**config.mk**
```make
export PLATFORM = asap7
export DESIGN_NAME = sci_tx
export DESIGN_NICKNAME = d
export VERILOG_FILES = /design/src/rtl/sci_pkg.sv /design/src/rtl/sci_baud_gen.sv /design/src/rtl/sci_tx.sv
export SDC_FILE = /design/constraint.sdc
export NUM_CORES = 1
export LEC_CHECK = 0
export BUFFER_PORTS_ARGS = -buffer_cell BUFx4_ASAP7_75t_R
export CAP_MARGIN = 0
export CORE_MARGIN = 1
export CORE_UTILIZATION = 45
export CORNER = BC
export CTS_CLUSTER_SIZE = 16
export DETAILED_ROUTE_END_ITERATION = 8
export PLACE_DENSITY = 0.68
export SLEW_MARGIN = 15
export SYNTH_ARGS = -nofsm -noshare
export SYNTH_HDL_FRONTEND = slang
export SYNTH_SLANG_ARGS = --single-unit
export TNS_END_PERCENT = 20
```
**constraint.sdc**
```tcl
# times in ps, capacitances in fF
create_clock -name clk -period 210 [get_ports clk]
set_clock_uncertainty 5 [all_clocks]
set_input_delay 10.5 -clock clk [delete_from_list [all_inputs] [get_ports clk]]
set_output_delay 10.5 -clock clk [all_outputs]
set_load 0.5 [all_outputs]
```
**src/rtl/sci_pkg.sv**
```systemverilog
// Shared SCI definitions: state encoding, default baud divisor and logb2 helper.
// The PARITY state exists only when SCI_TX_PARITY_EN is defined.
package sci_pkg;

  localparam int unsigned BaudDivDefault = 434;

  typedef enum logic [2:0] {
    StIdle,
    StFetch,
    StStart,
    StData,
`ifdef SCI_TX_PARITY_EN
    StParity,
`endif
    StStop
  } sci_state_e;

  // Bits needed to hold values 0..n-1 (ceil(log2(n))), never less than 1.
  function automatic int unsigned logb2(input int unsigned n);
    int unsigned r;
    r = 0;
    for (int i = 0; i < 32; i++) begin
      if ((32'd1 << i) < n) r = i + 1;
    end
    return (r == 0) ? 1 : r;
  endfunction

endpackage

```
**src/rtl/sci_baud_gen.sv**
```systemverilog
// Bit-period counter running 0..BAUD_DIV-1 with a bit_end strobe on the terminal count.
// A synchronous clear holds the counter at zero between frames.
module sci_baud_gen
  import sci_pkg::*;
#(
  parameter int unsigned BAUD_DIV = BaudDivDefault
) (
  input  logic clk_i,
  input  logic rst_ni,
  input  logic clr_i,
  output logic bit_end_o
);

  localparam int unsigned CntW = logb2(BAUD_DIV);
  localparam logic [CntW-1:0] TermCnt = CntW'(BAUD_DIV - 1);

  logic [CntW-1:0] cnt_q, cnt_d;

  assign bit_end_o = (cnt_q == TermCnt);

  always_comb begin
    cnt_d = cnt_q + 1'b1;
    if (clr_i || bit_end_o) cnt_d = '0;
  end

  always_ff @(posedge clk_i or negedge rst_ni) begin
    if (!rst_ni) cnt_q <= '0;
    else         cnt_q <= cnt_d;
  end

endmodule

```
**src/rtl/sci_tx.sv**
```systemverilog
// SCI transmitter: pulls bytes from a buffer FIFO and sends 8N1-style frames, LSB first.
// Define SCI_TX_PARITY_EN to insert an even-parity bit between the data and stop bits.
module sci_tx
  import sci_pkg::*;
#(
  parameter int unsigned BAUD_DIV = BaudDivDefault,
  parameter int unsigned WIDTH    = 8
) (
  input  logic             clk,
  input  logic             rst_n,
  input  logic             fifo_empty,
  output logic             fifo_load,
  input  logic [WIDTH-1:0] fifo_dout,
  input  logic             fifo_valid,
  output logic             tx,
  output logic             busy,
  output logic             tx_done
);

  localparam int unsigned IdxW = logb2(WIDTH) + 1;
  localparam logic [IdxW-1:0] LastIdx = IdxW'(WIDTH - 1);

  sci_state_e       state_q;
  logic             tx_q;
  logic             tx_done_q;
  logic [WIDTH-1:0] shift_q;
  logic [IdxW-1:0]  idx_q;
`ifdef SCI_TX_PARITY_EN
  logic             parity_q;
`endif
  logic             bit_end;
  logic             baud_clr;

  // The bit timer only runs while a bit is on the line.
  assign baud_clr = (state_q == StIdle) || (state_q == StFetch);

  sci_baud_gen #(
    .BAUD_DIV (BAUD_DIV)
  ) u_baud_gen (
    .clk_i     (clk),
    .rst_ni    (rst_n),
    .clr_i     (baud_clr),
    .bit_end_o (bit_end)
  );

  // Load is decoded from the registered state so the FIFO sees it during the IDLE cycle.
  assign fifo_load = rst_n && (state_q == StIdle) && !fifo_empty;
  assign busy      = (state_q != StIdle);
  assign tx        = tx_q;
  assign tx_done   = tx_done_q;

  always_ff @(posedge clk or negedge rst_n) begin
    if (!rst_n) begin
      state_q   <= StIdle;
      tx_q      <= 1'b1;
      tx_done_q <= 1'b0;
      shift_q   <= '0;
      idx_q     <= '0;
`ifdef SCI_TX_PARITY_EN
      parity_q  <= 1'b0;
`endif
    end else begin
      tx_done_q <= 1'b0;
      unique case (state_q)
        StIdle: begin
          if (!fifo_empty) state_q <= StFetch;
        end
        StFetch: begin
          if (fifo_valid) begin
            shift_q <= fifo_dout;
            idx_q   <= '0;
            tx_q    <= 1'b0;
            state_q <= StStart;
`ifdef SCI_TX_PARITY_EN
            parity_q <= ^fifo_dout;
`endif
          end else begin
            state_q <= StIdle;
          end
        end
        StStart: begin
          if (bit_end) begin
            tx_q    <= shift_q[0];
            shift_q <= shift_q >> 1;
            state_q <= StData;
          end
        end
        StData: begin
          if (bit_end) begin
            if (idx_q == LastIdx) begin
              idx_q <= '0;
`ifdef SCI_TX_PARITY_EN
              tx_q    <= parity_q;
              state_q <= StParity;
`else
              tx_q    <= 1'b1;
              state_q <= StStop;
`endif
            end else begin
              idx_q   <= idx_q + 1'b1;
              tx_q    <= shift_q[0];
              shift_q <= shift_q >> 1;
            end
          end
        end
`ifdef SCI_TX_PARITY_EN
        StParity: begin
          if (bit_end) begin
            tx_q    <= 1'b1;
            state_q <= StStop;
          end
        end
`endif
        StStop: begin
          if (bit_end) begin
            tx_done_q <= 1'b1;
            state_q   <= StIdle;
          end
        end
        default: begin
          tx_q    <= 1'b1;
          state_q <= StIdle;
        end
      endcase
    end
  end

endmodule
```
**asap7_excerpts/config.mk**
```make
# From asap7/config.mk (excerpt)
# A value set with ?= is a default, which the design's own settings replace.
export DONT_USE_CELLS          = *x1p*_ASAP7* *xp*_ASAP7*
export DONT_USE_CELLS          += SDF* ICG*
export IO_PLACER_H             ?= M4
export IO_PLACER_V             ?= M5
export MIN_ROUTING_LAYER       ?= M2
export MIN_CLK_ROUTING_LAYER   ?= M4
export MAX_ROUTING_LAYER       ?= M7
```
**asap7_excerpts/tech.lef**
```lef
# From asap7/lef/asap7_tech_1x_201209.lef (excerpt)
LAYER M1
  TYPE ROUTING ;
  DIRECTION VERTICAL ;
  PITCH 0.036 ;
  WIDTH 0.018 ;
END M1
LAYER M2
  TYPE ROUTING ;
  DIRECTION HORIZONTAL ;
  WIDTH 0.018 ;
  PITCH 0.045 0.036 ;
END M2
LAYER M3
  TYPE ROUTING ;
  DIRECTION VERTICAL ;
  PITCH 0.036 ;
  WIDTH 0.018 ;
END M3
LAYER M4
  TYPE ROUTING ;
  DIRECTION HORIZONTAL ;
  PITCH 0.048 ;
  WIDTH 0.024 ;
END M4
LAYER M5
  TYPE ROUTING ;
  DIRECTION VERTICAL ;
  PITCH 0.048 ;
  WIDTH 0.024 ;
END M5
LAYER M6
  TYPE ROUTING ;
  DIRECTION HORIZONTAL ;
  PITCH 0.064 ;
  WIDTH 0.032 ;
END M6
LAYER M7
  TYPE ROUTING ;
  DIRECTION VERTICAL ;
  PITCH 0.064 ;
  WIDTH 0.032 ;
  TYPE ROUTING ;
  DIRECTION VERTICAL ;
END M7
# From asap7/lef/asap7sc7p5t_28_R_1x_220121a.lef (excerpt)
SITE asap7sc7p5t
  CLASS CORE ;
  SIZE 0.054 BY 0.270 ;
END asap7sc7p5t
```
**asap7_excerpts/setRC.tcl**
```tcl
# From asap7/setRC.tcl (excerpt)
# Resistance in kohm and capacitance in fF, per um of wire. Final timing uses extracted values instead.
set_layer_rc -layer M2 -resistance 4.62311E-02 -capacitance 1.84542E-01
set_layer_rc -layer M3 -resistance 3.63251E-02 -capacitance 1.53955E-01
set_layer_rc -layer M4 -resistance 2.03083E-02 -capacitance 1.89434E-01
set_layer_rc -layer M5 -resistance 1.93005E-02 -capacitance 1.71593E-01
set_layer_rc -layer M6 -resistance 1.18619E-02 -capacitance 1.76146E-01
set_layer_rc -layer M7 -resistance 1.25311E-02 -capacitance 1.47030E-01
set_wire_rc -signal -resistance 3.23151E-02 -capacitance 1.73323E-01
set_wire_rc -clock -resistance 5.13971E-02 -capacitance 1.44549E-01
```
**asap7_excerpts/cells.lib**
```liberty
/* Excerpt of the cell library that the flow read, with its values unchanged. Cells: for some kinds
   of gate, the type with the most total area after synthesis of the first run. It also covers part
   of the worst setup path after synthesis of the first run. Delay tables are given for some arcs of
   that path. All files have the units and conditions of the first. Everything else is left out. */
/* asap7/lib/NLDM/asap7sc7p5t_AO_RVT_FF_nldm_211120.lib.gz */
library (asap7sc7p5t_AO_RVT_FF_nldm_211120) {
  delay_model : table_lookup;
  capacitive_load_unit (1,ff);
  leakage_power_unit : "1pW";
  time_unit : "1ps";
  voltage_unit : "1V";
  nom_temperature : 0;
  nom_voltage : 0.77;
  operating_conditions (PVT_0P77V_0C) {
    process : 1;
    temperature : 0;
    voltage : 0.77;
  }
  cell (AO21x1_ASAP7_75t_R) {
    area : 0.08748;
    leakage_power () {
      value : 82.0151;
    }
    pin (Y) {
      direction : output;
      function : "(A1 * A2) + (B)";
    }
    pin (A1) {
      direction : input;
      capacitance : 0.620008;
      rise_capacitance : 0.620008;
      fall_capacitance : 0.611597;
    }
    pin (A2) {
      direction : input;
      capacitance : 0.634173;
      rise_capacitance : 0.634173;
      fall_capacitance : 0.634001;
    }
    pin (B) {
      direction : input;
      capacitance : 0.634463;
      rise_capacitance : 0.626818;
      fall_capacitance : 0.634463;
    }
  }
}
/* asap7/lib/NLDM/asap7sc7p5t_SIMPLE_RVT_FF_nldm_211120.lib.gz */
library (asap7sc7p5t_SIMPLE_RVT_FF_nldm_250407) {
  lu_table_template (delay_template_7x7) {
    variable_1 : input_net_transition;
    variable_2 : total_output_net_capacitance;
  }
  cell (AND3x1_ASAP7_75t_R) {
    area : 0.08748;
    cell_leakage_power : 64.4823;
    leakage_power () {
      value : 64.4823;
    }
    pin (Y) {
      direction : output;
      function : "(A * B * C)";
    }
    pin (A) {
      direction : input;
      capacitance : 0.653322;
      rise_capacitance : 0.652422;
      fall_capacitance : 0.653322;
    }
    pin (B) {
      direction : input;
      capacitance : 0.612447;
      rise_capacitance : 0.612447;
      fall_capacitance : 0.601276;
    }
    pin (C) {
      direction : input;
      capacitance : 0.645417;
      rise_capacitance : 0.645417;
      fall_capacitance : 0.633478;
    }
  }
  cell (NAND2x1_ASAP7_75t_R) {
    area : 0.08748;
    cell_leakage_power : 73.0228;
    leakage_power () {
      value : 73.0228;
    }
    pin (Y) {
      direction : output;
      function : "(!A) + (!B)";
    }
    pin (A) {
      direction : input;
      capacitance : 1.07898;
      rise_capacitance : 1.07898;
      fall_capacitance : 1.04531;
    }
    pin (B) {
      direction : input;
      capacitance : 1.08055;
      rise_capacitance : 1.07894;
      fall_capacitance : 1.08055;
    }
  }
  cell (NAND2x2_ASAP7_75t_R) {
    area : 0.1458;
    pin (Y) {
      direction : output;
      function : "(!A) + (!B)";
      timing () {
        related_pin : "B";
        timing_sense : negative_unate;
        timing_type : combinational;
        cell_rise (delay_template_7x7) {
          index_1 ("5, 10, 20, 40, 80, 160, 320");
          index_2 ("1.44, 2.88, 5.76, 11.52, 23.04, 46.08, 92.16");
          values ( \
            "6.34255, 8.44249, 12.4331, 20.1678, 35.4578, 65.9191, 126.773", \
            "7.92297, 10.0419, 14.0515, 21.8378, 37.182, 67.673, 128.519", \
            "10.1703, 12.9648, 17.418, 25.23, 40.6147, 71.1516, 132.055", \
            "13.4707, 17.103, 22.9483, 32.1045, 47.5638, 78.1597, 139.102", \
            "18.4065, 23.1983, 30.8732, 42.9056, 61.3501, 92.3147, 153.208", \
            "26.0384, 32.2279, 42.4121, 58.3301, 82.613, 119.963, 181.664", \
            "38.362, 46.5426, 59.8287, 80.7345, 113.105, 162.384, 237.035" \
          );
        }
      }
    }
    pin (A) {
      direction : input;
      capacitance : 2.09909;
      rise_capacitance : 2.09909;
      fall_capacitance : 2.03619;
    }
    pin (B) {
      direction : input;
      capacitance : 2.22176;
      rise_capacitance : 2.21795;
      fall_capacitance : 2.22176;
    }
  }
}
/* asap7/lib/NLDM/asap7sc7p5t_SEQ_RVT_FF_nldm_220123.lib */
library (asap7sc7p5t_SEQ_RVT_FF_nldm_220123) {
  lu_table_template (delay_template_7x7) {
    variable_1 : input_net_transition;
    variable_2 : total_output_net_capacitance;
  }
  cell (DFFASRHQNx1_ASAP7_75t_R) {
    area : 0.37908;
    leakage_power () {
      value : 190.671;
    }
    pin (QN) {
      direction : output;
      function : "IQN";
      timing () {
        related_pin : "CLK";
        timing_sense : non_unate;
        timing_type : rising_edge;
        cell_fall (delay_template_7x7) {
          index_1 ("5, 10, 20, 40, 80, 160, 320");
          index_2 ("0.72, 1.44, 2.88, 5.76, 11.52, 23.04, 46.08");
          values ( \
            "36.5224, 40.4407, 46.7566, 56.3899, 71.9257, 99.6584, 153.253", \
            "38.0546, 41.9779, 48.2945, 57.9249, 73.4601, 101.169, 154.744", \
            "40.8568, 44.7739, 51.0991, 60.73, 76.2625, 103.966, 157.508", \
            "45.0069, 48.9207, 55.2367, 64.8754, 80.4174, 108.155, 161.747", \
            "50.5199, 54.4289, 60.7485, 70.3828, 85.9414, 113.695, 167.257", \
            "57.7569, 61.6462, 67.9493, 77.5765, 93.1119, 120.851, 174.49", \
            "66.8251, 70.6945, 76.9778, 86.5942, 102.135, 129.85, 183.41" \
          );
        }
      }
    }
    pin (CLK) {
      direction : input;
      capacitance : 0.503152;
      rise_capacitance : 0.503152;
      fall_capacitance : 0.502958;
    }
    pin (D) {
      direction : input;
      capacitance : 0.623429;
      rise_capacitance : 0.623429;
      fall_capacitance : 0.620511;
    }
    pin (RESETN) {
      direction : input;
      capacitance : 0.802909;
      rise_capacitance : 0.802909;
      fall_capacitance : 0.800303;
    }
    pin (SETN) {
      direction : input;
      capacitance : 1.16446;
      rise_capacitance : 1.16211;
      fall_capacitance : 1.16446;
    }
    ff (IQN,IQNN) {
      clear : "!SETN";
      clocked_on : "CLK";
      next_state : "!D";
      preset : "!RESETN";
    }
  }
}
```
* Word level (Yosys, flattened, before mapping)
Index checks and enable logic that the tools add are counted.
** Operators by class
- $add $sub $neg :: 2
- Equality and inequality tests :: 13
- Mux-type cells :: 24
- Bitwise logic cells :: 1
- Reduce and logical (&&, ||, !) cells :: 14
** Operator list (number)
- 2-to-1 mux 8 bit :: 4
- one-hot mux 8 bit (3 select lines) :: 1
- 2-to-1 mux 3 bit :: 5
- one-hot mux 3 bit (5 select lines) :: 1
- 2-to-1 mux 4 bit :: 3
- AND reduction 5 bit :: 2
- adder 9 x 1 -> 9 bit, second input constant :: 1
- equality test 9 bit, second input constant :: 1
- 2-to-1 mux 9 bit :: 1
- inequality test 2 bit, second input constant :: 4
- one-hot mux 4 bit (2 select lines) :: 1
- equality test 3 x 2 -> 1 bit, second input constant :: 2
- 2-to-1 mux 1 bit :: 6
- inequality test 2 x 1 -> 1 bit, second input constant :: 3
- nonzero test 3 bit :: 2
- adder 4 x 1 -> 4 bit, second input constant :: 1
- equality test 4 x 3 -> 1 bit, second input constant :: 1
- one-hot mux 1 bit (4 select lines) :: 1
- AND reduction 4 bit :: 1
- equality test 3 x 1 -> 1 bit, second input constant :: 1
- equality test 3 bit, second input constant :: 1
- zero test 3 bit :: 1
- AND reduction 3 bit :: 1
- logical AND 1 bit :: 2
- 6 further kinds :: 7
** Storage, ports and cells
- Flip-flop bits (word level) :: 26
- Input port bits :: 12
- Output and inout port bits :: 4
- Logic and storage cells :: 60

* Longest topological paths before layout
Gate-level depths: netlist of the first run.
- Depth in word-level cells :: 4
- Depth in mapped cells :: 7
- Mapped depth without buffers :: 5

* Cells and area by module
Synthesis of the first run repeated with hierarchy kept, for this count alone.
** Unflattened totals
- Cells, all modules :: 162
- Area, all modules :: 24.101 sq um
** By module, submodules not included
- sci_tx :: instances 1, cells an instance 115, area an instance 16.388 sq um, sequential area each 6.444 sq um
- sci_baud_gen :: instances 1, cells an instance 47, area an instance 7.713 sq um, sequential area each 3.412 sq um

* Worst setup path after synthesis of the first run
Ideal clock, no wire load.
- Path type :: flip-flop to flip-flop
- Start point :: register idx_q[0]
- End point :: register shift_q[0]
- Data arrival time :: 175.6 ps
- Data required time :: 190.3 ps
- Path slack :: 14.7 ps
- Stages on the path, launching flop included :: 7
- Path buffers :: 1
- Period minus slack after synthesis :: 195.3 ps
- Cell sequence :: DFFASRHQNx1 OR3x1 OR4x1 AND4x1 BUFx6f NAND2x2 OA21x2
** Between the ends
- Longest elaborated chain between the ends :: 3
** RTL lines
- start, declared :: line sci_tx.sv:27 : logic [IdxW-1:0] idx_q;
- start signal, assigned :: line sci_tx.sv:100 : idx_q <= idx_q + 1'b1;
- equality test 4 x 3 -> 1 bit :: line sci_tx.sv:90 : if (idx_q == LastIdx) begin
- inequality test 2 bit (no source line)
- AND reduction 5 bit (no source line)
- end signal, assigned :: line sci_tx.sv:70 : shift_q <= fifo_dout;
- end signal, assigned :: line sci_tx.sv:84 : shift_q <= shift_q >> 1;
- end signal, assigned :: line sci_tx.sv:102 : shift_q <= shift_q >> 1;
- end, declared :: line sci_tx.sv:26 : logic [WIDTH-1:0] shift_q;
No other way between the ends.
A chain may end at the register's enable or synchronous reset.

* Worst setup path after layout of the first run
- Start point :: register u_baud_gen.cnt_q[2]
- End point :: register shift_q[7]
** Between the ends
- Longest elaborated chain between the ends :: 3
** RTL lines
- start, declared :: line sci_baud_gen.sv:17 : logic [CntW-1:0] cnt_q, cnt_d;
- start signal, assigned :: line sci_baud_gen.sv:28 : else cnt_q <= cnt_d;
- equality test 9 bit (*) :: line sci_baud_gen.sv:19 : assign bit_end_o = (cnt_q == TermCnt);
- inequality test 2 x 1 -> 1 bit (no source line)
- AND reduction 5 bit (no source line) (*)
Every way passes the cells marked *; elsewhere a longest branch is shown, timed or not.

* The excerpt's cells in the synthesized netlist of the first run
** Cells by type
- DFFASRHQNx1 :: number 26, area 9.856 sq um
- AND3x1 :: number 18, area 1.575 sq um
- AO21x1 :: number 18, area 1.575 sq um
- NAND2x1 :: number 12, area 1.050 sq um
- NAND2x2 :: number 1, area 0.146 sq um
- types not in the excerpt (25) :: number 85, area 7.713 sq um
- all cells :: number 160, area 21.914 sq um

* Worst setup path after synthesis of the first run, arc by arc
Ideal clock, no wire load.
** Launch
- Path type :: flip-flop to flip-flop
- Launch clock arrival :: 0.0 ps
** Arcs
- DFFASRHQNx1 :: arc CLK to QN, transitions rise to fall, slew at the input 0.0 ps, load 4.45 fF, arc delay 50.5 ps
- OR3x1 :: arc C to Y, transitions fall to fall, slew at the input 34.3 ps, load 2.80 fF, arc delay 30.9 ps
- OR4x1 :: arc D to Y, transitions fall to fall, slew at the input 19.0 ps, load 1.25 fF, arc delay 29.7 ps
- AND4x1 :: arc D to Y, transitions fall to fall, slew at the input 12.7 ps, load 1.33 fF, arc delay 16.2 ps
- BUFx6f :: arc A to Y, transitions fall to fall, slew at the input 9.3 ps, load 7.29 fF, arc delay 15.5 ps
- NAND2x2 :: arc B to Y, transitions fall to rise, slew at the input 9.6 ps, load 5.54 fF, arc delay 13.6 ps
- OA21x2 :: arc A1 to Y, transitions rise to rise, slew at the input 23.1 ps, load 0.62 fF, arc delay 19.3 ps
** End of the path
- Data arrival time :: 175.6 ps
- Data required time :: 190.3 ps
- Path slack :: 14.7 ps

==> metrics, run 1 <==
count of different cell masters after synthesis 30; Synth Flop Type DFFASRHQNx1; Cell Chain, Critical Path AND5x1 -> AO21x1 -> NAND2x2 -> AO21x2; Post-Synthesis Cells 160; post-DR wirelength/cell 1.481 um; worst slack, placed 5.350 ps; delay-heaviest family, CP simple AND/OR/NAND/NOR gates; slowest CP cell DFFASRHQNx1; CP Launch Type register; TritonCTS Buffers 3; worst setup margin 8.288 ps; Detailed Place HPWL 295.8 um; Synth area leaders DFFASRHQNx1, AND3x1, AO21x1; GRT Total Usage 0.06638; non-filler cells, final 270; die area 80.60 um^2; routed vias/inst 6.204; drt total wl 400 um; max_slew headroom 0.7244; share of layout cells above drive strength 1 0.2909; clock-pin slew on the worst setup and hold paths 34 ps; postcts setup bufs 0; Multi-input gate area 10.31 um^2; Layout area overhead 25.81%; clock buffer depth 2; Worst Setup SP u_baud_gen.cnt_q[2]; largest net degree at the start of global routing 27; Syn Area/Cell 0.1370 um^2; DIE HEIGHT 8.978 um; register area 9.856 um^2; Power Density 8655 nW/um^2; synth warn 1; M3 Resource Use GR 0.1453; count leader, synth DFFASRHQNx1; first-pass GRT wire length 689 um; final hold vios 0; fin nets 233; Final ANT Viol Nets 0; f_max 4958 MHz; Placer Congestion 0.5425; sum of negative setup slack 0 ps; CP bufs+invs 0; GRT Residual Overflow 0; Final period util 0.9605; Initial DRC Count 56; vias in the first global route 1602; max incr delay on CP 60 ps; CTS root buf BUFx2; static leakage 0.01565 uW; top cell type's share of synthesized area 0.4498; max_cap viols 0; floorplan row count 25; Worst EP arrival 221 ps; DRC Markers 0; most frequent cells after synthesis DFFASRHQNx1, INVx1, AND3x1, AO21x1, NAND2x1; clock sinks 26; Ant. Diodes 0; Initial Util 0.4697; IO Pins 16; Core Region 46.66 um^2; worst-margin pin slew 88.20 ps; final setup violation count 0; Vias 1675; port bufs 15; sequential cell area fraction in the yosys report 0.4498; router iterations before antenna repair 2; Die X 8.978 um; Worst Hold Class in2async; Synth async-reset ratio 1.000; fin crit period 201.7 ps; Syn Std Cell Area 21.91 um^2; peak supply drop 3502 uV; placed insts 256; busiest grt layer M3; FILL cells 276; Max Slew Vio Count 0; M2 Use GR 0.1431; CTS tree built; Yosys top cell by area DFFASRHQNx1; largest fanout on the critical path 10; CP required 230 ps; Clk Latency, worst-skew pair 38 ps; RSZ-0062 raised after global routing no; Setup crit end kind register; Yosys reg bits 26; H-Tree Level Count 1; worst r2r src u_baud_gen.cnt_q[2]; outcome complete, no violations; CP Class reg2reg; M4 usage 0.01417
-- cell usage in the layout (no fill, tap or decap), drive strengths merged, types with 8 or more instances in the layout --
master	instances
OA21	8
BUF	43
AND3	18
OR3	9
TIEHI	26
INV	21
DFFASRHQN	26
NAND2	13
AO21	19
-- report_power, final --
group	total [uW]	internal, uW	switching [uW]
clock	98.6	41.2	57.4
combinational	23.8	11.8	12.0
sequential	116	116	0
-- routing by layer --
| metal | routed length [um] | up-vias |
|---|---|---|
| M1 | - | 637 |
| M2 | 150 | 944 |
| M3 | 212 | 78 |
| M4 | 28 | 16 |
| M5 | 9 | 0 |
| M6 | 0 | 0 |
| M7 | 0 | - |
-- stage by stage --
| step | hold slack, ps | total power (uW) | util | cell area, um^2 |
|---|---|---|---|---|
| global placement | 15.43 | 139.4 | 0.5666 | 26.43 |
| detailed placement | 15.93 | 139.5 | 0.5666 | 26.43 |
| floorplan | -20.29 | 127.9 | - | 23.01 |
| global route | 2.751 | 245.8 | 0.5909 | 27.57 |
| CTS | 4.589 | 238.8 | 0.5909 | 27.57 |
| finish | 2.097 | 238.6 | 0.5909 | 27.57 |
-- what timing repair did --
| item | 4_1_cts | 5_1_grt |
|---|---|---|
| hold buffers | 10 | 0 |
| hold endpoints to repair | 34 | 0 |
| endpoints found under the setup margin | 6 | 0 |
| gates resized for setup | 1 | 0 |
-- worst paths after layout --
check | to | slack [ps] | cells after the start
min | idx_q[2] | 2 | 3
max | shift_q[7] | 8 | 4
max reg2reg | shift_q[7] | 8 | 4
min in group clk | state_q[1] | 4 | 4
min reg2reg | tx | 36 | 1
max in group asynchronous | tx | 151 | 3
-- layout make-up --
class                   count  share of cell area
inverters                  21             0.03384
multi-input cells         104              0.3739
tie cells                  26             0.04125
clock buffers               4             0.01428
repair buffers             39              0.1264
well taps                  50             0.05288
flip-flops and latches     26              0.3575
-- logic make-up after synthesis --
| group | Yosys count | share of synthesized area |
|---|---|---|
| flip-flops | 26 | 0.4498 |
| AND/OR/NAND/NOR | 64 | 0.2794 |
| AO/OA/AOI/OAI | 38 | 0.1750 |
| XOR/XNOR | 2 | 0.01530 |
| buffers and inverters | 29 | 0.07851 |
| other | 1 | 0.001996 |
-- flip-flops by register name, summed over array words and instances (netlist names) --
register	count
tx	1
shift_q	8
tx_done	1
state_q	3
u_baud_gen.cnt_q	9
idx_q	4
-- worst reg2reg max path, stage delays in order (launching register included) --
cell	delay [ps]
DFFASRHQNx1	60
AND5x1	32
AO21x1	38
NAND2x2	31
AO21x2	22
Note: power is estimated with default switching activity, not from simulation.
==> run 2, diff against run 1 <==
- ABC_AREA: unset -> 1
==> run 2 against run 1 <==
Effect of this change: wire length rose by 6.3%; non-clock buffer count fell by 15; first-iteration DRC count fell by 39%; final cell count rose by 10%; sequential power fell by 6%; clock power fell by 23%; critical endpoint is now u_baud_gen.cnt_q[6]; highest routed layer unchanged.
==> metrics, run 2 <==
outcome complete, no violations; largest fanout on the critical path 6; Power Density 6597 nW/um^2; worst r2r src u_baud_gen.cnt_q[0]; router iterations before antenna repair 2; clock sinks 26; Reg power frac 0.532; count of different cell masters after synthesis 28; Biggest register u_baud_gen.cnt_q; postcts setup bufs 0; Synth Flop Type DFFASRHQNx1; clock-pin slew on the worst setup and hold paths 32 ps; P_int 138.2 uW; static leakage 0.01728 uW; busiest grt layer M2; max_cap viols 0; sequential cell area fraction in the yosys report 0.3688; DIE HEIGHT 9.706 um; IO Pins 16; die area 94.21 um^2; most frequent cells in the layout INVx1, DFFASRHQNx1, TIEHIx1; CTS tree built; start point of the worst hold path fifo_dout[7]; Detailed Place HPWL 315.1 um; Syn Std Cell Area 26.73 um^2; Top Registers u_baud_gen.cnt_q x9, shift_q x8, idx_q x4; largest net degree at the start of global routing 27; combinational cell fraction of total power 0.101; Final ANT Viol Nets 0; Clk Latency, worst-skew pair 37 ps; Worst Hold Class in2reg; share of layout cells above drive strength 1 0.2531; final hold vios 0; Layout area overhead 16.64%; worst-margin pin slew 88.79 ps; hold endpoint shift_q[7]; TritonCTS Buffers 3; final setup violation count 0; M2 Use GR 0.1331; Clk pwr share 0.367; GRT Residual Overflow 0; RSZ-0062 raised after global routing no; clock buffer depth 2; Initial Util 0.4610; Final Util 0.5377; drt total wl 425 um; Synth area leaders DFFASRHQNx1, NAND3x1, NAND2x1; first-pass GRT wire length 729 um; floorplan row count 28; M3 Resource Use GR 0.1188; WHS Path Cells 4; routed vias/inst 5.811; vias in the first global route 1608; Switching Share 0.3280; Setup crit end kind register; f_max 5139 MHz; Initial DRC Count 34; Ant. Diodes 0; sum of negative setup slack 0 ps; CP Launch Type register; Post-Synthesis Cells 195; max_slew headroom 0.7225; most frequent cells after synthesis DFFASRHQNx1, INVx1, NAND2x1, OAI21x1, AND3x1; Syn Area/Cell 0.1371 um^2; CTS resizes 0; cells on worst reg2reg path 6; fin crit period 194.6 ps; DRC Markers 0; max reg flops 9; M4 usage 0.01518; Worst EP arrival 215 ps; Core Region 57.97 um^2; CP required 230 ps; Yosys top cell by area DFFASRHQNx1; Placer Congestion 0.4997; H-Tree Level Count 1; Die X 9.706 um; Max Slew Vio Count 0; hold-fix buffers at CTS 2; synth warn 1; GRT Total Usage 0.05867; switching pwr 67.45 uW; post-DR wirelength/cell 1.431 um; reg2reg setup slack 15 ps; Vias 1726; CP Class reg2reg; fin nets 255; Yosys reg bits 26; Final period util 0.9266; CTS root buf BUFx2; top cell type's share of synthesized area 0.3688; port bufs 15; RR Endpoint u_baud_gen.cnt_q[6]; peak supply drop 2223 uV; Synth async-reset ratio 1.000
-- run 2: changes by cell type in the layout (fill, tap and decap cells not counted), sizes merged, moves of 4 or more --
| cell | delta |
|---|---|
| AO21 | -9 |
| BUF | -16 |
| INV | +12 |
| NAND2 | +24 |
| NAND3 | +12 |
| NOR2 | +9 |
| OA21 | -5 |
| OAI21 | +12 |
| OR2 | -4 |
| OR3 | -7 |
-- run 2: worst max-delay path, cell delays in order (launching register included) --
cell and delay, ps:
DFFASRHQNx1 62, NOR2x1 19, NAND2x1 18, NOR2x1 17, NAND2x2 19, XOR2x2 27, AND2x2 14
-- run 2: per-stage QoR --
stage	hold slack, ps	total power, uW	cells	worst slack (ps)	area [um^2]
5_1_grt	0.1620	213.1	297	9.105	31.17
4_1_cts	0.4386	207.4	297	15.83	31.17
6_report	0.9943	205.6	297	15.42	31.17
2_1_floorplan	-20.29	121.4	220	24.40	27.82
3_5_place_dp	15.19	132.8	292	20.61	30.81
3_3_place_gp	15.77	132.8	292	22.22	30.81
-- run 2: layout make-up --
class,instances,area (um^2)
Clock buffer,3,0.2187
Fill cell,360,26.80
Tie cell,26,1.137
Multi-Input combinational cell,129,14.30
Timing Repair Buffer,24,2.347
Tap cell,56,1.633
Inverter,33,1.677
Sequential cell,26,9.856
-- run 2: worst max path at each step --
| stage | from | end | slack [ps] | depth (start not counted) |
|---|---|---|---|---|
| 2_1_floorplan | u_baud_gen.cnt_q[6] | shift_q[0] | 24 | 7 |
| 3_3_place_gp | u_baud_gen.cnt_q[0] | u_baud_gen.cnt_q[6] | 22 | 6 |
| 5_1_grt | u_baud_gen.cnt_q[6] | shift_q[2] | 9 | 8 |
| 6_report | u_baud_gen.cnt_q[0] | u_baud_gen.cnt_q[6] | 15 | 6 |
| 3_5_place_dp | u_baud_gen.cnt_q[0] | u_baud_gen.cnt_q[6] | 21 | 6 |
| 4_1_cts | u_baud_gen.cnt_q[0] | u_baud_gen.cnt_q[6] | 16 | 6 |
-- run 2: layer usage --
layer	up-vias	wire, um	share of wire
M1	686	-	-
M2	963	169	0.40
M3	63	219	0.52
M4	14	25	0.059
M5	0	10	0.024
M6	0	0	0
M7	-	0	0
-- run 2: logic make-up (layout without fill, tap and decap cells) --
family,Yosys count,after routing,synth area share
other,1,26,0.001637
DFF,26,26,0.3688
buffers and inverters,39,60,0.09438
xor gates and xnor gates,2,2,0.01200
and+or+nand+nor,91,91,0.3775
AOI/OAI and AO/OA,36,36,0.1457
-- run 2: power by group through the flow --
stage | sequential [uW] | combinational [uW] | clock [uW]
2_1_floorplan | 113 | 8.35 | 0
3_3_place_gp | 113 | 19.7 | 0
3_5_place_dp | 113 | 19.8 | 0
4_1_cts | 109 | 20.8 | 77.3
5_1_grt | 109 | 22.0 | 81.7
6_report | 109 | 20.7 | 75.5
